==> config.mk <==
export PLATFORM = asap7
export DESIGN_NAME = enemy_group_flat
export DESIGN_NICKNAME = d
export VERILOG_FILES = /design/src/rtl/enemy_pkg.sv /design/src/rtl/enemy_group_if.sv /design/src/rtl/enemy_lfsr.sv /design/src/rtl/enemy_group.sv /design/src/flat_wrapper.sv
export SDC_FILE = /design/constraint.sdc
export NUM_CORES = 1
export LEC_CHECK = 0
export BUFFER_PORTS_ARGS = -buffer_cell BUFx4_ASAP7_75t_R
export CAP_MARGIN = 20
export CORE_ASPECT_RATIO = 1.2
export CORE_MARGIN = 1
export CORE_UTILIZATION = 60
export CORNER = TC
export DETAILED_ROUTE_END_ITERATION = 10
export PLACE_DENSITY = 0.94
export SYNTH_ARGS = -nofsm -noshare
export SYNTH_HDL_FRONTEND = slang
export SYNTH_SLANG_ARGS = --single-unit
==> constraint.sdc <==
# times in ps, capacitances in fF
create_clock -name clock -period 560 [get_ports clock]
set_input_delay 28 -clock clock [delete_from_list [all_inputs] [get_ports clock]]
set_output_delay 28 -clock clock [all_outputs]
set_load 2 [all_outputs]
==> src/rtl/enemy_pkg.sv <==
// Shared types and constants for the enemy group: direction codes, sprite
// facing offsets, screen bounds and the movement helper functions.
package enemy_pkg;

  typedef enum logic [2:0] {
    NO_ACTION = 3'b000,
    UP        = 3'b010,
    DOWN      = 3'b011,
    LEFT      = 3'b100,
    RIGHT     = 3'b101
  } dir_e;

  typedef struct packed {
    logic [8:0] x;
    logic [7:0] y;
  } pos_t;

  localparam logic [5:0] BASE_DOWN  = 6'd0;
  localparam logic [5:0] BASE_LEFT  = 6'd16;
  localparam logic [5:0] BASE_UP    = 6'd32;
  localparam logic [5:0] BASE_RIGHT = 6'd48;

  localparam logic [5:0] TRANSPARENT = 6'h3F;

  localparam logic [8:0] X_MIN = 9'd0;
  localparam logic [8:0] X_MAX = 9'd304;
  localparam logic [7:0] Y_MIN = 8'd0;
  localparam logic [7:0] Y_MAX = 8'd224;

  localparam int         START_X    = 32;
  localparam int         START_STEP = 48;
  localparam logic [7:0] START_Y    = 8'd96;

  function automatic logic [5:0] facing_base(input dir_e d);
    case (d)
      LEFT:    return BASE_LEFT;
      UP:      return BASE_UP;
      RIGHT:   return BASE_RIGHT;
      default: return BASE_DOWN;
    endcase
  endfunction

  // Random override only fires on r[1:0]==11, so chase still dominates.
  function automatic dir_e next_dir(input logic rand_en, input logic [3:0] r,
                                    input logic [8:0] lx, input logic [7:0] ly,
                                    input pos_t p);
    if (rand_en && r[1:0] == 2'b11) begin
      case (r[3:2])
        2'd0:    return UP;
        2'd1:    return DOWN;
        2'd2:    return LEFT;
        default: return RIGHT;
      endcase
    end
    if (ly < p.y) return UP;
    if (ly > p.y) return DOWN;
    if (lx < p.x) return LEFT;
    if (lx > p.x) return RIGHT;
    return NO_ACTION;
  endfunction

  function automatic pos_t step_pos(input pos_t p, input dir_e d);
    pos_t n;
    n = p;
    case (d)
      UP:      if (p.y > Y_MIN) n.y = p.y - 8'd1;
      DOWN:    if (p.y < Y_MAX) n.y = p.y + 8'd1;
      LEFT:    if (p.x > X_MIN) n.x = p.x - 9'd1;
      RIGHT:   if (p.x < X_MAX) n.x = p.x + 9'd1;
      default: n = p;
    endcase
    return n;
  endfunction

  // Maximal-length Galois masks; the MSB is always set so a nonzero state stays nonzero.
  function automatic logic [23:0] lfsr_taps(input int width);
    case (width)
      4:       return 24'h00000C;
      8:       return 24'h0000B8;
      12:      return 24'h000E08;
      16:      return 24'h00B400;
      20:      return 24'h090000;
      24:      return 24'hE10000;
      default: return 24'h000001 << (width - 1);
    endcase
  endfunction

endpackage

==> src/rtl/enemy_group_if.sv <==
// Control/data bundle between the game controller and the enemy group.
interface enemy_group_if #(parameter int NUM_ENEMIES = 4);

  logic                       init;
  logic                       gen_move;
  logic                       move_enemies;
  logic                       draw_enemies;
  logic [8:0]                 link_x_pos;
  logic [7:0]                 link_y_pos;
  logic [NUM_ENEMIES-1:0]     collision;
  logic [NUM_ENEMIES-1:0]     hit;
  logic [5:0]                 colour;

  logic [9*NUM_ENEMIES-1:0]   enemy_x_pos;
  logic [8*NUM_ENEMIES-1:0]   enemy_y_pos;
  logic [3*NUM_ENEMIES-1:0]   enemy_direction;
  logic [NUM_ENEMIES-1:0]     enemy_alive;
  logic [9:0]                 sprite_addr;
  logic [8:0]                 enemy_x_draw;
  logic [7:0]                 enemy_y_draw;
  logic                       VGA_write;
  logic                       draw_done;
  logic                       all_dead;

  modport master (
    output init, gen_move, move_enemies, draw_enemies, link_x_pos, link_y_pos,
           collision, hit, colour,
    input  enemy_x_pos, enemy_y_pos, enemy_direction, enemy_alive, sprite_addr,
           enemy_x_draw, enemy_y_draw, VGA_write, draw_done, all_dead
  );

  modport slave (
    input  init, gen_move, move_enemies, draw_enemies, link_x_pos, link_y_pos,
           collision, hit, colour,
    output enemy_x_pos, enemy_y_pos, enemy_direction, enemy_alive, sprite_addr,
           enemy_x_draw, enemy_y_draw, VGA_write, draw_done, all_dead
  );

endinterface

==> src/rtl/enemy_lfsr.sv <==
// Free-running Galois LFSR; each enemy takes its own 4-bit slice as a random source.
module enemy_lfsr
  import enemy_pkg::*;
#(
  parameter int WIDTH = 16
) (
  input  logic             clock,
  input  logic             reseed_i,
  output logic [WIDTH-1:0] state_o
);

  localparam logic [WIDTH-1:0] TAPS = WIDTH'(lfsr_taps(WIDTH));
  localparam logic [WIDTH-1:0] SEED = WIDTH'(24'h5A3C91);

  logic [WIDTH-1:0] lfsr_q;
  logic [WIDTH-1:0] lfsr_d;

  always_comb begin
    lfsr_d = (lfsr_q >> 1) ^ (lfsr_q[0] ? TAPS : '0);
  end

  always_ff @(posedge clock) begin
    if (reseed_i) lfsr_q <= SEED;
    else          lfsr_q <= lfsr_d;
  end

  assign state_o = lfsr_q;

endmodule

==> src/rtl/enemy_group.sv <==
// Enemy group: per-enemy chase/random movement with health, plus a draw
// sequencer that streams a 16x16 sprite for every live enemy.
module enemy_group
  import enemy_pkg::*;
#(
  parameter int NUM_ENEMIES = 4,
  parameter int MAX_HEALTH  = 3,
  parameter int RAND_MOVE   = 1
) (
  input logic          clock,
  input logic          reset,
  enemy_group_if.slave bus
);

  localparam int LW = 4 * NUM_ENEMIES;

  localparam logic [1:0] D_IDLE = 2'd0;
  localparam logic [1:0] D_SEL  = 2'd1;
  localparam logic [1:0] D_PIX  = 2'd2;
  localparam logic [1:0] D_DONE = 2'd3;

  pos_t                   pos_q    [NUM_ENEMIES];
  pos_t                   pos_d    [NUM_ENEMIES];
  dir_e                   dir_q    [NUM_ENEMIES];
  dir_e                   dir_d    [NUM_ENEMIES];
  logic [2:0]             health_q [NUM_ENEMIES];
  logic [2:0]             health_d [NUM_ENEMIES];
  logic [NUM_ENEMIES-1:0] alive_q, alive_d;

  logic [1:0] state_q, state_d;
  logic [2:0] idx_q, idx_d;
  logic [7:0] count_q, count_d;
  logic [8:0] x_draw_q;
  logic [7:0] y_draw_q;
  logic       pix_q;
  logic       done_q;

  logic [LW-1:0] lfsr;
  logic          restart;
  logic          found;
  logic [2:0]    found_idx;
  pos_t          sel_pos;
  dir_e          sel_dir;

  assign restart = reset | bus.init;

  enemy_lfsr #(.WIDTH(LW)) u_lfsr (
    .clock    (clock),
    .reseed_i (restart),
    .state_o  (lfsr)
  );

  // A hit on the last health point kills the enemy in the same cycle; dead enemies freeze.
  always_comb begin
    alive_d = alive_q;
    for (int i = 0; i < NUM_ENEMIES; i++) begin
      pos_d[i]    = pos_q[i];
      dir_d[i]    = dir_q[i];
      health_d[i] = health_q[i];
      if (alive_q[i]) begin
        if (bus.gen_move)
          dir_d[i] = next_dir(RAND_MOVE != 0, lfsr[4*i +: 4], bus.link_x_pos,
                              bus.link_y_pos, pos_q[i]);
        if (bus.move_enemies) begin
          if (!bus.collision[i]) pos_d[i] = step_pos(pos_q[i], dir_q[i]);
          if (bus.hit[i]) begin
            health_d[i] = health_q[i] - 3'd1;
            if (health_q[i] == 3'd1) alive_d[i] = 1'b0;
          end
        end
      end
    end
  end

  always_ff @(posedge clock) begin
    if (restart) begin
      for (int i = 0; i < NUM_ENEMIES; i++) begin
        pos_q[i].x  <= 9'(START_X + START_STEP * i);
        pos_q[i].y  <= START_Y;
        dir_q[i]    <= DOWN;
        health_q[i] <= 3'(MAX_HEALTH);
      end
      alive_q <= '1;
    end else begin
      pos_q    <= pos_d;
      dir_q    <= dir_d;
      health_q <= health_d;
      alive_q  <= alive_d;
    end
  end

  always_comb begin
    found     = 1'b0;
    found_idx = idx_q;
    sel_pos   = '0;
    sel_dir   = DOWN;
    for (int i = NUM_ENEMIES - 1; i >= 0; i--) begin
      if (alive_q[i] && 3'(i) >= idx_q) begin
        found     = 1'b1;
        found_idx = 3'(i);
      end
      if (3'(i) == idx_q) begin
        sel_pos = pos_q[i];
        sel_dir = dir_q[i];
      end
    end
  end

  // Everything except D_DONE holds while draw_enemies is low.
  always_comb begin
    state_d = state_q;
    idx_d   = idx_q;
    count_d = count_q;
    case (state_q)
      D_IDLE: if (bus.draw_enemies) begin
        state_d = D_SEL;
        idx_d   = 3'd0;
      end
      D_SEL: if (bus.draw_enemies) begin
        if (found) begin
          state_d = D_PIX;
          idx_d   = found_idx;
          count_d = 8'd0;
        end else begin
          state_d = D_DONE;
        end
      end
      D_PIX: if (bus.draw_enemies) begin
        count_d = count_q + 8'd1;
        if (count_q == 8'hFF) begin
          state_d = D_SEL;
          idx_d   = idx_q + 3'd1;
        end
      end
      default: state_d = D_IDLE;
    endcase
  end

  always_ff @(posedge clock) begin
    if (restart) begin
      state_q  <= D_IDLE;
      idx_q    <= 3'd0;
      count_q  <= 8'd0;
      x_draw_q <= 9'd0;
      y_draw_q <= 8'd0;
      pix_q    <= 1'b0;
      done_q   <= 1'b0;
    end else begin
      state_q <= state_d;
      idx_q   <= idx_d;
      count_q <= count_d;
      pix_q   <= (state_q == D_PIX) && bus.draw_enemies;
      done_q  <= (state_d == D_DONE) && (state_q != D_DONE);
      if ((state_q == D_PIX) && bus.draw_enemies) begin
        x_draw_q <= sel_pos.x + {5'd0, count_q[3:0]};
        y_draw_q <= sel_pos.y + {4'd0, count_q[7:4]};
      end
    end
  end

  always_comb begin
    bus.enemy_x_pos     = '0;
    bus.enemy_y_pos     = '0;
    bus.enemy_direction = '0;
    for (int i = 0; i < NUM_ENEMIES; i++) begin
      bus.enemy_x_pos[9*i +: 9]     = pos_q[i].x;
      bus.enemy_y_pos[8*i +: 8]     = pos_q[i].y;
      bus.enemy_direction[3*i +: 3] = dir_q[i];
    end
  end

  assign bus.enemy_alive  = alive_q;
  assign bus.all_dead     = ~|alive_q;
  assign bus.sprite_addr  = (state_q == D_PIX)
                            ? {count_q[7:4], facing_base(sel_dir) + {2'b00, count_q[3:0]}}
                            : 10'd0;
  assign bus.enemy_x_draw = x_draw_q;
  assign bus.enemy_y_draw = y_draw_q;
  assign bus.VGA_write    = pix_q && (bus.colour != TRANSPARENT);
  assign bus.draw_done    = done_q;

endmodule

==> src/flat_wrapper.sv <==
// flat-port wrapper written by rule: the top's interface ports become plain ports
module enemy_group_flat import enemy_pkg::*;
#(
  parameter int NUM_ENEMIES = 4,
  parameter int MAX_HEALTH  = 3,
  parameter int RAND_MOVE   = 1
)
  (clock, reset, bus_init, bus_gen_move, bus_move_enemies, bus_draw_enemies, bus_link_x_pos, bus_link_y_pos, bus_collision, bus_hit, bus_colour, bus_enemy_x_pos, bus_enemy_y_pos, bus_enemy_direction, bus_enemy_alive, bus_sprite_addr, bus_enemy_x_draw, bus_enemy_y_draw, bus_VGA_write, bus_draw_done, bus_all_dead);
  enemy_group_if #(.NUM_ENEMIES(NUM_ENEMIES)) bus_i ();
  input logic clock;
  input logic reset;
  input wire logic [$bits(bus_i.init)-1:0] bus_init;
  input wire logic [$bits(bus_i.gen_move)-1:0] bus_gen_move;
  input wire logic [$bits(bus_i.move_enemies)-1:0] bus_move_enemies;
  input wire logic [$bits(bus_i.draw_enemies)-1:0] bus_draw_enemies;
  input wire logic [$bits(bus_i.link_x_pos)-1:0] bus_link_x_pos;
  input wire logic [$bits(bus_i.link_y_pos)-1:0] bus_link_y_pos;
  input wire logic [$bits(bus_i.collision)-1:0] bus_collision;
  input wire logic [$bits(bus_i.hit)-1:0] bus_hit;
  input wire logic [$bits(bus_i.colour)-1:0] bus_colour;
  output wire logic [$bits(bus_i.enemy_x_pos)-1:0] bus_enemy_x_pos;
  output wire logic [$bits(bus_i.enemy_y_pos)-1:0] bus_enemy_y_pos;
  output wire logic [$bits(bus_i.enemy_direction)-1:0] bus_enemy_direction;
  output wire logic [$bits(bus_i.enemy_alive)-1:0] bus_enemy_alive;
  output wire logic [$bits(bus_i.sprite_addr)-1:0] bus_sprite_addr;
  output wire logic [$bits(bus_i.enemy_x_draw)-1:0] bus_enemy_x_draw;
  output wire logic [$bits(bus_i.enemy_y_draw)-1:0] bus_enemy_y_draw;
  output wire logic [$bits(bus_i.VGA_write)-1:0] bus_VGA_write;
  output wire logic [$bits(bus_i.draw_done)-1:0] bus_draw_done;
  output wire logic [$bits(bus_i.all_dead)-1:0] bus_all_dead;
  assign bus_i.init = bus_init;
  assign bus_i.gen_move = bus_gen_move;
  assign bus_i.move_enemies = bus_move_enemies;
  assign bus_i.draw_enemies = bus_draw_enemies;
  assign bus_i.link_x_pos = bus_link_x_pos;
  assign bus_i.link_y_pos = bus_link_y_pos;
  assign bus_i.collision = bus_collision;
  assign bus_i.hit = bus_hit;
  assign bus_i.colour = bus_colour;
  assign bus_enemy_x_pos = bus_i.enemy_x_pos;
  assign bus_enemy_y_pos = bus_i.enemy_y_pos;
  assign bus_enemy_direction = bus_i.enemy_direction;
  assign bus_enemy_alive = bus_i.enemy_alive;
  assign bus_sprite_addr = bus_i.sprite_addr;
  assign bus_enemy_x_draw = bus_i.enemy_x_draw;
  assign bus_enemy_y_draw = bus_i.enemy_y_draw;
  assign bus_VGA_write = bus_i.VGA_write;
  assign bus_draw_done = bus_i.draw_done;
  assign bus_all_dead = bus_i.all_dead;
  enemy_group #(.NUM_ENEMIES(NUM_ENEMIES), .MAX_HEALTH(MAX_HEALTH), .RAND_MOVE(RAND_MOVE)) u_core (.clock(clock), .reset(reset), .bus(bus_i));
endmodule
==> asap7_excerpts/config.mk <==
# From asap7/config.mk (excerpt)
# The design's config.mk overrides what is set with ?=.
export DONT_USE_CELLS          = *x1p*_ASAP7* *xp*_ASAP7*
export DONT_USE_CELLS          += SDF* ICG*
export PLACE_DENSITY ?= 0.60
export MIN_ROUTING_LAYER       ?= M2
export MIN_CLK_ROUTING_LAYER   ?= M4
export MAX_ROUTING_LAYER       ?= M7
==> asap7_excerpts/tech.lef <==
# From asap7/lef/asap7_tech_1x_201209.lef (excerpt)
LAYER M1
  TYPE ROUTING ;
  DIRECTION VERTICAL ;
  PITCH 0.036 ;
  WIDTH 0.018 ;
END M1
LAYER M2
  TYPE ROUTING ;
  DIRECTION HORIZONTAL ;
  WIDTH 0.018 ;
  PITCH 0.045 0.036 ;
END M2
LAYER M3
  TYPE ROUTING ;
  DIRECTION VERTICAL ;
  PITCH 0.036 ;
  WIDTH 0.018 ;
END M3
LAYER M4
  TYPE ROUTING ;
  DIRECTION HORIZONTAL ;
  PITCH 0.048 ;
  WIDTH 0.024 ;
END M4
LAYER M5
  TYPE ROUTING ;
  DIRECTION VERTICAL ;
  PITCH 0.048 ;
  WIDTH 0.024 ;
END M5
LAYER M6
  TYPE ROUTING ;
  DIRECTION HORIZONTAL ;
  PITCH 0.064 ;
  WIDTH 0.032 ;
END M6
LAYER M7
  TYPE ROUTING ;
  DIRECTION VERTICAL ;
  PITCH 0.064 ;
  WIDTH 0.032 ;
  TYPE ROUTING ;
  DIRECTION VERTICAL ;
END M7
# From asap7/lef/asap7sc7p5t_28_R_1x_220121a.lef (excerpt)
SITE asap7sc7p5t
  CLASS CORE ;
  SIZE 0.054 BY 0.270 ;
END asap7sc7p5t
==> asap7_excerpts/setRC.tcl <==
# From asap7/setRC.tcl (excerpt)
# kohm/um and fF/um, for estimates until the routed wires are extracted.
set_layer_rc -layer M2 -resistance 4.62311E-02 -capacitance 1.84542E-01
set_layer_rc -layer M3 -resistance 3.63251E-02 -capacitance 1.53955E-01
set_layer_rc -layer M4 -resistance 2.03083E-02 -capacitance 1.89434E-01
set_layer_rc -layer M5 -resistance 1.93005E-02 -capacitance 1.71593E-01
set_layer_rc -layer M6 -resistance 1.18619E-02 -capacitance 1.76146E-01
set_layer_rc -layer M7 -resistance 1.25311E-02 -capacitance 1.47030E-01
set_wire_rc -signal -resistance 3.23151E-02 -capacitance 1.73323E-01
set_wire_rc -clock -resistance 5.13971E-02 -capacitance 1.44549E-01
==> asap7_excerpts/cells.lib <==
/* An excerpt, not the whole library; the values are those that the flow read. It holds, for a
   selection of cell families, the type with the most instances after synthesis (run 1). It also
   covers part of the worst setup path after synthesis (run 1). Some of that path's arcs have their
   delay table, with only the index points near the path's slews and loads. Of an arc's conditions,
   only those that set its delay on the path are kept. Further tables are examples, with their first
   few index points only. Units and nominal conditions, the same in each file, are given once.
   Everything else is left out. */
/* asap7/lib/NLDM/asap7sc7p5t_AO_RVT_TT_nldm_211120.lib.gz */
library (asap7sc7p5t_AO_RVT_TT_nldm_211120) {
  delay_model : table_lookup;
  capacitive_load_unit (1,ff);
  leakage_power_unit : "1pW";
  time_unit : "1ps";
  voltage_unit : "1V";
  nom_temperature : 25;
  nom_voltage : 0.7;
  operating_conditions (PVT_0P7V_25C) {
    process : 1;
    temperature : 25;
    voltage : 0.7;
  }
  lu_table_template (delay_template_7x7_x1) {
    variable_1 : input_net_transition;
    variable_2 : total_output_net_capacitance;
  }
  cell (AO221x1_ASAP7_75t_R) {
    area : 0.1458;
    pin (Y) {
      direction : output;
      function : "(A1 * A2) + (B1 * B2) + (C)";
      timing () {
        related_pin : "C";
        timing_sense : positive_unate;
        timing_type : combinational;
        when : "(A1 * !A2 * !B1 * !B2)";
        cell_rise (delay_template_7x7_x1) {
          index_1 ("5, 10");
          index_2 ("0.72, 1.44");
          values ( \
            "17.7606, 21.0098", \
            "19.5392, 22.7839" \
          );
        }
      }
    }
    pin (A1) {
      direction : input;
      capacitance : 0.47191;
    }
    pin (A2) {
      direction : input;
      capacitance : 0.437606;
    }
    pin (B1) {
      direction : input;
      capacitance : 0.517836;
    }
    pin (B2) {
      direction : input;
      capacitance : 0.484954;
    }
    pin (C) {
      direction : input;
      capacitance : 0.481658;
    }
  }
}
/* asap7/lib/NLDM/asap7sc7p5t_INVBUF_RVT_TT_nldm_220122.lib.gz */
library (asap7sc7p5t_INVBUF_RVT_TT_nldm_211120) {
  lu_table_template (delay_template_7x7_x1) {
    variable_1 : input_net_transition;
    variable_2 : total_output_net_capacitance;
  }
  power_lut_template (power_template_7x7_x1) {
    variable_1 : input_transition_time;
    variable_2 : total_output_net_capacitance;
  }
  cell (BUFx2_ASAP7_75t_R) {
    area : 0.0729;
    leakage_power () {
      value : 136.426;
    }
    pin (Y) {
      direction : output;
      function : "A";
    }
    pin (A) {
      direction : input;
      capacitance : 0.534279;
    }
  }
  cell (INVx1_ASAP7_75t_R) {
    area : 0.04374;
    leakage_power () {
      value : 51.1588;
    }
    pin (Y) {
      direction : output;
      function : "!A";
      timing () {
        related_pin : "A";
        timing_sense : negative_unate;
        timing_type : combinational;
        cell_fall (delay_template_7x7_x1) {
          index_1 ("10, 20, 40, 80");
          index_2 ("1.44, 2.88");
          values ( \
            "10.1596, 14.8368", \
            "13.3743, 18.4017", \
            "17.8226, 24.5832", \
            "23.7179, 33.1966" \
          );
        }
      }
      internal_power () {
        related_pin : "A";
        rise_power (power_template_7x7_x1) {
          index_1 ("5, 10, 20");
          index_2 ("0.72, 1.44, 2.88");
          values ( \
            "0.121576, 0.124757, 0.126906", \
            "0.116237, 0.119238, 0.120157", \
            "0.114365, 0.116262, 0.120033" \
          );
        }
      }
    }
    pin (A) {
      direction : input;
      capacitance : 0.619928;
    }
  }
}
/* asap7/lib/NLDM/asap7sc7p5t_SEQ_RVT_TT_nldm_220123.lib */
library (asap7sc7p5t_SEQ_RVT_TT_nldm_220123) {
  lu_table_template (delay_template_7x7) {
    variable_1 : input_net_transition;
    variable_2 : total_output_net_capacitance;
  }
  power_lut_template (passive_power_template_7x1) {
    variable_1 : input_transition_time;
  }
  cell (DFFHQNx1_ASAP7_75t_R) {
    area : 0.2916;
    leakage_power () {
      value : 229.737;
    }
    pin (QN) {
      direction : output;
      function : "IQN";
      timing () {
        related_pin : "CLK";
        timing_sense : non_unate;
        timing_type : rising_edge;
        cell_rise (delay_template_7x7) {
          index_1 ("5, 10, 20");
          index_2 ("2.88, 5.76");
          values ( \
            "59.6949, 73.0025", \
            "61.4278, 74.7336", \
            "64.6866, 77.9935" \
          );
        }
      }
    }
    pin (CLK) {
      direction : input;
      capacitance : 0.474736;
      internal_power () {
        when : "(!D * !QN)";
        fall_power (passive_power_template_7x1) {
          index_1 ("5, 10, 20");
          values ( \
            "0.573837, 0.570405, 0.564506" \
          );
        }
      }
    }
    pin (D) {
      direction : input;
      capacitance : 0.558822;
    }
    ff (IQN,IQNN) {
      clocked_on : "CLK";
      next_state : "!D";
    }
  }
}
/* asap7/lib/NLDM/asap7sc7p5t_SIMPLE_RVT_TT_nldm_211120.lib.gz */
library (asap7sc7p5t_SIMPLE_RVT_TT_nldm_211120) {
  lu_table_template (delay_template_7x7_x1) {
    variable_1 : input_net_transition;
    variable_2 : total_output_net_capacitance;
  }
  cell (AND3x1_ASAP7_75t_R) {
    area : 0.08748;
    pin (Y) {
      direction : output;
      function : "(A * B * C)";
      timing () {
        related_pin : "A";
        timing_sense : positive_unate;
        timing_type : combinational;
        cell_rise (delay_template_7x7_x1) {
          index_1 ("20, 40, 80");
          index_2 ("1.44, 2.88");
          values ( \
            "29.7847, 36.242", \
            "34.7693, 41.3084", \
            "41.366, 47.9587" \
          );
        }
      }
    }
    pin (A) {
      direction : input;
      capacitance : 0.589755;
    }
    pin (B) {
      direction : input;
      capacitance : 0.553015;
    }
    pin (C) {
      direction : input;
      capacitance : 0.55229;
    }
  }
  cell (FAx1_ASAP7_75t_R) {
    area : 0.20412;
    pin (CON) {
      direction : output;
      function : "(!A * !B) + (!A * !CI) + (!B * !CI)";
      timing () {
        related_pin : "B";
        timing_sense : negative_unate;
        timing_type : combinational;
        when : "(!A * CI)";
        cell_rise (delay_template_7x7_x1) {
          index_1 ("10, 20");
          index_2 ("1.44, 2.88");
          values ( \
            "27.8644, 39.2851", \
            "31.0582, 42.4856" \
          );
        }
      }
    }
    pin (SN) {
      direction : output;
      function : "(A * B * !CI) + (A * !B * CI) + (!A * B * CI) + (!A * !B * !CI)";
    }
    pin (A) {
      direction : input;
      capacitance : 1.82696;
    }
    pin (B) {
      direction : input;
      capacitance : 1.99671;
    }
    pin (CI) {
      direction : input;
      capacitance : 1.49446;
    }
  }
  cell (XNOR2x1_ASAP7_75t_R) {
    area : 0.17496;
    pin (Y) {
      direction : output;
      function : "(A * B) + (!A * !B)";
      timing () {
        related_pin : "B";
        timing_sense : positive_unate;
        timing_type : combinational;
        when : "A";
        cell_rise (delay_template_7x7_x1) {
          index_1 ("10, 20, 40");
          index_2 ("0.72, 1.44");
          values ( \
            "20.511, 22.589", \
            "22.8288, 24.8575", \
            "26.5616, 28.6793" \
          );
        }
      }
    }
    pin (A) {
      direction : input;
      capacitance : 1.51956;
    }
    pin (B) {
      direction : input;
      capacitance : 1.51635;
    }
  }
}
The excerpt's cells in the synthesized netlist (run 1)

Cells by type:

| library cell     | number | area (µm²) |
|---|---|---|
| INVx1            | 166    | 7.261 |
| DFFHQNx1         | 144    | 41.990 |
| BUFx2            | 87     | 6.342 |
| AND3x1           | 74     | 6.474 |
| FAx1             | 19     | 3.878 |
| AO221x1          | 14     | 2.041 |
| XNOR2x1          | 5      | 0.875 |
| other types (43) | 865    | 94.610 |
| all cells        | 1374   | 163.471 |

Slew, load and delay along the worst setup path after synthesis (run 1)

No wires, ideal clock.

Path type: register to register
Launch clock arrival: 0.0 ps

Arc by arc:

| library cell | timing arc | edge in and out | slew at the input (ps) | load (fF) | arc delay (ps) |
|---|---|---|---|---|---|
| DFFHQNx1     | CLK to QN  | rise to rise    | 0.0                    | 3.65      | 61.5 |
| BUFx3        | A to Y     | rise to rise    | 43.5                   | 5.33      | 32.3 |
| INVx1        | A to Y     | rise to fall    | 20.6                   | 2.75      | 18.1 |
| OR3x1        | C to Y     | fall to fall    | 22.3                   | 2.38      | 39.0 |
| OA22x2       | A2 to Y    | fall to fall    | 22.9                   | 0.40      | 27.5 |
| OA211x2      | C to Y     | fall to fall    | 9.1                    | 2.00      | 39.9 |
| FAx1         | B to CON   | fall to rise    | 17.5                   | 1.61      | 31.6 |
| AND2x2       | B to Y     | rise to rise    | 50.9                   | 0.48      | 28.6 |
| AO221x1      | C to Y     | rise to rise    | 9.1                    | 0.47      | 18.1 |
| AO221x2      | C to Y     | rise to rise    | 11.7                   | 2.88      | 26.6 |
| AND3x1       | A to Y     | rise to rise    | 21.9                   | 1.51      | 30.5 |
| XNOR2x1      | B to Y     | rise to rise    | 19.6                   | 0.52      | 22.2 |
| OA211x2      | A2 to Y    | rise to rise    | 14.4                   | 0.56      | 25.7 |

Arrival time: 401.7 ps
Data required time: 539.9 ps
Setup slack: 138.2 ps

==> metrics, run 1 <==
CTS tree done; GP Congestion 0.6416; ys flop type DFFHQNx1; Util after Layout between 60% and 70%; Vias/cell 8.319; worst-case reg-to-reg path depth 13; antenna-violating nets left 0; Worst-Margin Slew approximately 140 ps; grt ovf 0; unrepaired setup endpoints after global routing no; Mapped Nets between 1000 and 1500; Final Cell Area around 180 um^2; status finished, final reports clean; Power Density around 3900 nW/um^2; final setup violation count 0; CTS resizes 0; DP Wirelength approximately 3000 um; antenna cell count 0; nature of the critical path endpoint register; IO Count roughly 150; first-pass GRT wire length about 6100 um; maximum clock insertion buffer count 2; Mapped Area around 160 um^2; gr usage total between 10 and 15%; Starting Density between 60 and 70%; Die Y-Extent 20.08 um; VDD IR max around 1800 uV; FMAX ~2.1 GHz; drt drc 0; placed cell area 174.3 um^2; die width roughly 17 um; Synth Instances 1374; TritonCTS Buffers 17; R2R Setup Slk 75 ps; Crit Path Category register to register; Final WS setup 74.84 ps; Startpoint Class register; Storage cell area between 40 and 50 um^2; hold depth 4; worst reg2reg startpoint u_core.idx_q[0]; leakage roughly 0.19 uW; synth cell count leaders 166 x INVx1, 144 x DFFHQNx1, 87 x BUFx2; Post-CTS Setup Bufs 0; Layout Nets approximately 1500; Final Hold Viols 0; Filler Cell Count between 1000 and 1500; sequential fraction of the synthesis area about a quarter; DRT Pass-1 Iters 4; H-Tree Level Count 4; Arr. time, crit path 554 ps; worst min-delay path category primary input to register; area share of the largest cell type after synthesis 25.69%; clock sink total about 140; die area 342.7 um^2; wire per inst around 2.5 um; Post-Syn Area per Cell around 0.12 um^2; 1st-iter DRT viols around 390; fraction of layout cells with a size suffix above 1 between 30% and 40%; core area around 270 um^2; Slew headroom 55.65%; Pins Over Slew Limit 0; worst hold endpoint u_core.bus.draw_done; Clock Latency Late Sink around 90 ps; clock slew at reported path FFs around 16 ps; total routed wirelength 3974 um; vias in the first global route 11850; multi-input logic area between 100 and 150 um^2; Final period util ~87%; dpl cells ~1600; RR Endpoint u_core.bus.enemy_y_draw[6]; hold_sp bus_draw_enemies; Setup TNS Final 0 ps; min Tclk post-route about 490 ps; pin count of the biggest net entering global routing 63; number of port buffers 150; CP Data Required Time about 630 ps; CP Max Fanout 13; vias roughly 13000; dpl ws 86.23 ps; hold buffer count at CTS 6; top-count cell post-synth INVx1; top post-synthesis cells by area DFFHQNx1 26%, XNOR2x2 6.6%, NAND2x1 4.5%; Synth area leader DFFHQNx1; post-synthesis cell type count 50; Rows 66; Synth Register Bits ~140; Async SR Flop Fraction 0%; Area Overhead vs Synth 10.42%; Non-Filler Instances approximately 1600; clock root cell BUFx4; Yosys warnings 1; Max Cap Violations 0; clk_skew 5.627 ps
-- state kept, by name, summed over array words and instances (netlist names) --
name,count
u_core.idx_q,3
u_core.bus.enemy_direction,12
u_core.bus.enemy_y_pos,32
u_core.count_q,8
u_core.bus.enemy_x_draw,9
u_core.health_q,12
u_core.bus.enemy_alive,4
u_core.state_q,2
u_core.pix_q,1
u_core.bus.enemy_y_draw,8
u_core.u_lfsr.state_o,16
u_core.bus.enemy_x_pos,36
u_core.bus.draw_done,1
-- stage by stage --
step / hold slack [ps] / total power [uW]
2_1_floorplan: 48.21 / 405.3
3_3_place_gp: 48.98 / 419.4
3_5_place_dp: 50.06 / 420.7
4_1_cts: 1.837 / 698.3
5_1_grt: 1.242 / 712.1
6_report: 5.389 / 699.6
-- worst max path at each step --
| stage | cells after the start | to | slack (ps) | start |
|---|---|---|---|---|
| 6_report | 13 | u_core.bus.enemy_y_draw[6] | 75 | u_core.idx_q[0] |
| 4_1_cts | 13 | u_core.bus.enemy_y_draw[6] | 81 | u_core.idx_q[0] |
| 5_1_grt | 13 | u_core.bus.enemy_y_draw[6] | 64 | u_core.idx_q[0] |
| 3_5_place_dp | 13 | u_core.bus.enemy_y_draw[5] | 86 | u_core.idx_q[0] |
| 2_1_floorplan | 12 | u_core.bus.enemy_y_draw[7] | 138 | u_core.idx_q[2] |
| 3_3_place_gp | 13 | u_core.bus.enemy_y_draw[5] | 96 | u_core.idx_q[0] |
-- kinds of logic (layout without fill, tap and decap cells) --
logic type               after synthesis  in the layout  synth area share (%)
buffers and inverters                296            380                 10.68
XOR/XNOR                             109            109                 10.74
AND/OR/NAND/NOR                      478            478                 27.45
adder cells (fa/ha/maj)               36             36                 3.737
flip-flops                           144            144                 25.69
AO/OA/AOI/OAI                        311            311                 21.70
-- final cells by class --
type / instances / area share, %
tap: 132 / 2.132
sequential: 144 / 23.26
inverter: 184 / 4.661
timing repair buffer: 164 / 9.144
multi-input combinational: 934 / 57.63
clock inverter: 12 / 1.139
clock buffer: 20 / 2.036
-- power breakdown --
group          internal [uW]  switching (uW)  total, uW
Sequential               310            7.75        318
Clock                    146             141        287
Combinational           46.6            48.4       95.1
-- cell usage in the layout, fill, tap and decap left out, drive strengths merged, types with 10 or more instances in the layout --
master and n:
INV 192, BUF 184, DFFHQN 144, NAND2 88, AO21 82, AND3 76
XNOR2 72, AND2 71, OA211 63, OR3 54, AND4 46, NOR2 40
OA21 38, XOR2 37, OR2 35, OAI21 28, AND5 28, OR4 25
AO32 22, FA 19, MAJ 17, AO221 17, AOI21 16, OA22 10
AO22 10
-- metal layers --
metal	vias up	wire length [um]	part of all wire (%)	global-route usage, %
M1	4847	-	-	-
M2	6957	1181	30	30.14
M3	1212	2016	51	28.68
M4	212	601	15	4.073
M5	0	174	4.4	4.329
M6	0	0	0	0
M7	-	0	0	0
-- worst max-delay path, cell delays in order, from the launching register on --
cell and delay [ps]:
DFFHQNx1 104, INVx2 42, AND2x2 40, AO22x1 29, AO21x1 24, AND2x2 22
INVx1 12, FAx1 25, AND2x2 29, AO221x1 30, AO221x2 43, AND2x2 29
XNOR2x1 22, AOI211x1 15
Note: power is estimated with default switching activity, not from simulation.
==> run 2, diff against run 1 <==
--- a/config.mk
+++ b/config.mk
@@ -15,4 +15,6 @@
 export PLACE_DENSITY = 0.94
 export SYNTH_ARGS = -nofsm -noshare
 export SYNTH_HDL_FRONTEND = slang
+export SYNTH_HIERARCHICAL = 1
+export SYNTH_MINIMUM_KEEP_SIZE = 0
 export SYNTH_SLANG_ARGS = --single-unit
==> constraint.sdc (replaced) <==
# times in ps, capacitances in fF
create_clock -name clock -period 560 [get_ports clock]
set_input_delay 0 -clock clock [delete_from_list [all_inputs] [get_ports clock]]
set_output_delay 0 -clock clock [all_outputs]
set_load 2 [all_outputs]
==> run 2 against run 1 <==
Net effect: the flow now finishes with violations (slew limit); clock skew rose by 2.7 ps; count of clock-buffer cells in the layout rose by 5; maximum frequency rose by 1.5%; critical path depth fell by 5; worst hold slack got worse by 4.9 ps; critical endpoint is now bus_sprite_addr[5]; area after synthesis rose by 1.1%; cell count rose by 3.1%; largest power group is now the clock network; total power rose by 6.4%; combinational power rose by 2.4%; sequential power barely moved; non-clock buffer count rose by 25; highest routed layer is now M7.
==> metrics, run 2 <==
Clock Latency Late Sink 88 ps (about the same); GP Congestion 0.6038 (-5.9%); worst min-delay path category primary input to register; Power Internal 554.0 uW (+10%); min Tclk post-route 478.2 ps (-6.984 ps); wire per inst 2.370 um (-5.2%); synth cell count leaders 203 x INVx1, 144 x DFFHQNx1, 114 x BUFx2; clk_skew 8.331 ps (+2.704 ps); hold depth 5 (+1); TritonCTS Buffers 17 (unchanged); area share of the largest cell type after synthesis 25.40% (-0.29 points); Synth area leader DFFHQNx1; DRT Pass-1 Iters 4 (unchanged); CTS tree done; number of flip-flops in the largest register 36 (unchanged); WL M4 451 um (-25%); Non-Filler Instances 1639 (+3.1%); fraction of layout cells with a size suffix above 1 40.73% (+1.6 points); Synth Register Bits 144 (unchanged); NetSw 190.1 uW (-3.4%); dpl cells 1572 (+1.3%); commonest non-fill, non-tap cell in the layout INVx1; post-layout power 744.3 uW (+6.4%); core area 273.5 um^2 (+2.2%); sequential fraction of the synthesis area 25.40% (-0.29 points); 1st-iter DRT viols 279 (-28%); number of port buffers 150 (unchanged); Final period util 85.39% (-1.2 points); crit-path cells BUFx3 -> AND3x1 -> AO21x1 -> AO221x1 -> AND3x1 -> AO21x1 -> AND2x2 -> BUFx4; Clk pwr share 44.3% (+3.3 points); Mapped Area 165.3 um^2 (+1.1%); Net Sw Frac 25.54% (-2.6 points); total routed wirelength 3884 um (-2.3%); antenna-violating nets left 0 (unchanged); critical path's slowest cell DFFHQNx2; grt ovf 0 (unchanged); pin count of the biggest net entering global routing 76 (+21%); maximum clock insertion buffer count 2 (unchanged); Max Cap Violations 0 (unchanged); routed wire length on M3 2047 um (+1.5%); Arr. time, crit path 478 ps (-76 ps); failing checks slew limit; leakage 0.1943 uW (+3.4%); Post-Syn Area per Cell 0.1174 um^2 (-1.3%); Area Overhead vs Synth 11.19%; Yosys warnings 34 (+33); Final Hold Viols 0 (unchanged); CP Max Fanout 27 (+14); first-pass GRT wire length 5964 um (-1.8%); routed length on M2 1217 um (+3.0%); Power Density 4049 nW/um^2 (+4.5%); gr usage total 13.22% (-0.61 points); Worst-Margin Slew 328.3 ps (+186.3 ps); Slew headroom -2.583% (-58 points); post-synthesis cell type count 40 (-20%); Setup TNS Final 0 ps (unchanged); unrepaired setup endpoints after global routing no; Rows 67 (+1.5%); Vias/cell 8.004 (-3.8%); clock sink total 144 (unchanged); Slowest Stage Delay on Critical Path 109 ps (+6 ps); drt drc 0 (unchanged); sequential share of power 42.6% (-2.8 points); vias in the first global route 11860 (+0.051%); top routing layer in use M7; Starting Density 60.45% (-0.66 points); Mapped Nets 1464 (+2.4%); Die Y-Extent 20.18 um (+0.52%); clock slew at reported path FFs 17 ps (about the same); status finished with violations; Layout Nets 1548 (+3.1%); Crit Path Category register to output pin; commonest cells after routing, fill and taps aside 202 x INVx1, 151 x BUFx4, 143 x DFFHQNx1; ys flop type DFFHQNx1; H-Tree Level Count 4 (unchanged); Post-CTS Setup Bufs 0 (unchanged); top post-synthesis cells by area DFFHQNx1 25%, XNOR2x2 6.7%, INVx1 5.4%; FMAX 2.091 GHz (+1.5%); final setup violation count 0 (unchanged); Async SR Flop Fraction 0% (unchanged); antenna cell count 0 (unchanged); Gate power share 13.1% (-0.5 points); nature of the critical path endpoint output pin; Final Cell Area 183.8 um^2 (+1.8%); placed cell area 175.3 um^2 (+0.54%); worst-case reg-to-reg path depth 11 (-2); IO Count 151 (unchanged); DP Wirelength 2855 um (-4.8%); die width 17.15 um (+0.50%); Filler Cell Count 1216 (-2.2%); die area 346.2 um^2 (+1.0%); Startpoint Class register; CP Data Required Time 560 ps (-69 ps); clock root cell BUFx4; Pins Over Slew Limit 30 (+30); vias 13120 (-0.82%); VDD IR max 2375 uV (+31%); top-count cell post-synth INVx1; Synth Instances 1408 (+2.5%)
-- run 2: cell count changes after synthesis, sizes merged, moves of 11 or more --
cell   before  now
XOR2       37   54
BUF       112  124
OR3        54   42
INV       184  206
AOI21      16   28
AND3       76   65
AO32       22    7
AND5       28   16
-- run 2: kinds of logic (layout without fill, tap and decap cells) --
kind of cell             count (synthesis)  after routing  synth area share [%]
XOR/XNOR                               128            128                 12.46
buffers and inverters                  330            427                 11.37
flip-flops                             144            144                 25.40
AO/OA/AOI/OAI                          320            320                 21.68
AND/OR/NAND/NOR                        444            444                 24.92
adder cells (fa/ha/maj)                 42             42                 4.171
-- run 2: through the flow --
step | hold WS [ps] | setup WS, ps | utilization [%]
4_1_cts | 0.3866 | 95.65 | 67.21
2_1_floorplan | 22.55 | 145.4 | -
5_1_grt | 1.255 | 72.82 | 67.21
6_report | 0.4729 | 81.82 | 67.21
3_3_place_gp | 52.27 | 125.8 | 64.08
3_5_place_dp | 52.75 | 119.3 | 64.08
-- run 2: cell type report --
| type | count | area, um^2 | area share, % |
|---|---|---|---|
| multi-input combinational | 934 | 104.6 | 56.87 |
| inverter | 206 | 9.156 | 4.981 |
| timing repair buffer | 189 | 18.21 | 9.906 |
| clock buffer | 25 | 5.118 | 2.784 |
| clock inverter | 7 | 0.8894 | 0.4838 |
| sequential | 144 | 42.01 | 22.85 |
| tap | 134 | 3.907 | 2.125 |
-- run 2: worst paths after layout --
check        slack, ps                          to                          start
max reg2reg        100  u_core/bus.enemy_x_pos[25]  u_core/bus.enemy_direction[7]
min                0.5   u_core/bus.enemy_y_pos[5]               bus_collision[0]
max                 82          bus_sprite_addr[5]                u_core/idx_q[0]
min reg2reg         50    u_core/u_lfsr/state_o[2]       u_core/u_lfsr/state_o[3]
-- run 2: critical path, delay by kind of cell (launching register included) --
| kind | cells | cell delay [ps] |
|---|---|---|
| flip-flops | 1 | 109 |
| AND/OR/NAND/NOR | 3 | 107 |
| buffers and inverters | 2 | 90 |
| AO/OA/AOI/OAI | 3 | 68 |
-- run 2: what timing repair did --
item	in CTS	in global routing
hold buffers	35	0
resized for setup	0	0
hold endpoints to repair	33	0
-- run 2: power groups by stage --
stage	clock network, uW	registers, uW	logic [uW]
final	330	317	97.4
after global routing	339	317	100
after CTS	328	317	96.1
after detailed placement	0	327	92.5
after global placement	0	327	91.3
after floorplan	0	324	83.3
-- run 2: metal layers --
metal,up-vias,GRT usage [%]
M1,4878,-
M2,6990,26.97
M3,1090,28.73
M4,157,3.938
M5,2,4.175
M6,2,0.01809
M7,-,0.2124
==> run 3, diff against run 2 <==
--- a/config.mk
+++ b/config.mk
@@ -13,6 +13,7 @@
 export CORNER = TC
 export DETAILED_ROUTE_END_ITERATION = 10
 export PLACE_DENSITY = 0.94
+export REMOVE_ABC_BUFFERS = 1
 export SYNTH_ARGS = -nofsm -noshare
 export SYNTH_HDL_FRONTEND = slang
 export SYNTH_HIERARCHICAL = 1
==> run 3 against run 2 <==
Net effect: the flow now finishes without violations; core utilization is 0.38 points higher; total power is 1.4% lower; cell count stayed put; critical path type is now register to register; via count is 1.5% higher; flip-flop and latch count stayed put; combinational power hardly changed; clock skew is 0.72 ps lower; largest cell class unchanged.
==> metrics, run 3 (same netlist as run 2, synthesis figures left out) <==
status finished, final reports clean; DP Wirelength 2843 um (-0.42%); clock slew at reported path FFs 18 ps (about the same); final setup violation count 0 (unchanged); Gate power share 13.3% (+0.2 points); grt ovf 0 (unchanged); CP Data Required Time 628 ps (+68 ps); commonest non-fill, non-tap cell in the layout INVx1; min Tclk post-route 464.0 ps (-14.16 ps); number of flip-flops in the largest register 36 (unchanged); Final WS setup 95.99 ps (+14.16 ps); dpl ws 114.0 ps (-5.324 ps); vias 13320 (+1.5%); Final Hold Viols 0 (unchanged); Pins Over Slew Limit 0 (-100%); total routed wirelength 3952 um (+1.8%); first-pass GRT wire length 6069 um (+1.8%); 1st-iter DRT viols 347 (+24%); Starting Density 60.45% (unchanged); Die Y-Extent 20.18 um (unchanged); leakage 0.1940 uW (-0.16%); TritonCTS Buffers 17 (unchanged); GP Congestion 0.6029 (-0.15%); Storage cell area 42.01 um^2 (unchanged); multi-input logic area 104.6 um^2 (unchanged); Power Internal 520.5 uW (-6.1%); Max Cap Violations 0 (unchanged); Final period util 82.86% (-2.5 points); wire per inst 2.411 um (+1.8%); number of port buffers 150 (unchanged); antenna-violating nets left 0 (unchanged); Clk pwr share 43.6% (-0.7 points); H-Tree Level Count 4 (unchanged); VDD IR max 1914 uV (-19%); CP bufs+invs 1 (-1); Vias/cell 8.127 (+1.5%); FMAX 2.155 GHz (+3.1%); commonest cells after routing, fill and taps aside 202 x INVx1, 151 x BUFx4, 143 x DFFHQNx1; Startpoint Class register; IO Count 151 (unchanged); Slew headroom 36.66% (+39 points); clk_skew 7.613 ps (-0.7179 ps); Final Cell Area 184.9 um^2 (+0.57%); core area 273.5 um^2 (unchanged); critical path's slowest cell FAx1; fraction of layout cells with a size suffix above 1 40.73% (unchanged); nature of the critical path endpoint register; Clock Latency Late Sink 89 ps (about the same); Area Overhead vs Synth 11.83%; NetSw 213.1 uW (+12%); die area 346.2 um^2 (unchanged); post-layout power 733.8 uW (-1.4%); antenna cell count 0 (unchanged); Largest delay share family, worst path simple AND/OR/NAND/NOR gates; CP Max Fanout 12 (-56%); Rows 67 (unchanged); Crit Path Category register to register; Power Density 3969 nW/um^2 (-2.0%); Worst-Margin Slew 202.7 ps (-125.6 ps); placed cell area 175.3 um^2 (about the same); clock sink total 144 (unchanged); Arr. time, crit path 532 ps (+53 ps); drt drc 0 (unchanged); sequential share of power 43.1% (+0.5 points); Net Sw Frac 29.04% (+3.5 points); Util after Layout 67.60% (+0.38 points); vias in the first global route 12040 (+1.6%); maximum clock insertion buffer count 2 (unchanged); clock root cell BUFx4; crit-path cells INVx1 -> OR3x1 -> FAx1 -> OR4x1 -> AO21x1 -> OAI21x1 -> FAx1 -> XNOR2x2 -> AND2x2 -> XNOR2x2 -> NAND2x1; gr usage total 13.42% (+0.21 points); Setup TNS Final 0 ps (unchanged); DRT Pass-1 Iters 4 (unchanged); CTS tree done; unrepaired setup endpoints after global routing no; Filler Cell Count 1206 (-0.82%); Post-CTS Setup Bufs 0 (unchanged); pin count of the biggest net entering global routing 106 (+39%); Layout Nets 1548 (unchanged); Slowest Stage Delay on Critical Path 67 ps (-42 ps); die width 17.15 um (unchanged); worst min-delay path category primary input to register
run 3: changes by cell type in the layout (fill, tap and decap cells not counted), sizes merged:
cell / change
BUF: -6
CKINVDC: +6
run 3: final timing paths:
check	cells past startpoint	start	slack, ps	to
max	11	u_core/bus.enemy_direction[7]	96	u_core/bus.enemy_x_pos[25]
min	5	bus_collision[0]	6	u_core/bus.enemy_y_pos[5]
min reg2reg	1	u_core/u_lfsr/state_o[10]	52	u_core/u_lfsr/state_o[9]
max reg2reg	11	u_core/bus.enemy_direction[7]	96	u_core/bus.enemy_x_pos[25]
run 3: timing repair:
| item | CTS | global route |
|---|---|---|
| gates resized for setup | 0 | 0 |
| hold endpoints to repair | 34 | 3 |
| hold buffers | 33 | 2 |
run 3: through the flow:
stage,hold WS [ps],std cells
2_1_floorplan,18.79,1284
3_3_place_gp,52.24,1572
3_5_place_dp,52.68,1572
4_1_cts,0.2688,1637
5_1_grt,2.909,1639
6_report,6.433,1639
run 3: final cells by class:
class                           count  share of cell area (%)
Clock inverter                     13                   1.664
Sequential cell                   144                   22.72
Multi-Input combinational cell    934                   56.55
Tap cell                          134                   2.113
Timing Repair Buffer              189                   9.881
Inverter                          206                   4.952
Clock buffer                       19                   2.121
run 3: tightest hold or removal path: stages:
cell     delay (ps)
BUFx4            20
OR3x1            22
OR4x1            27
AOI21x1          12
OAI21x1           9
run 3: power groups by stage:
stage	logic, uW	clock network (uW)	registers (uW)
floorplan	68.1	0	326
global placement	91.2	0	327
detailed placement	92.4	0	327
CTS	95.8	319	316
global route	101	329	316
finish	97.6	320	316
run 3: per-layer routing:
metal / wire [um] / up-vias / GRT usage (%)
M3: 2062 / 1198 / 28.98
M7: 0 / - / 0
M4: 475 / 200 / 3.403
M6: 0 / 0 / 0
M5: 182 / 2 / 4.489
M1: - / 4876 / -
M2: 1232 / 7044 / 28.11
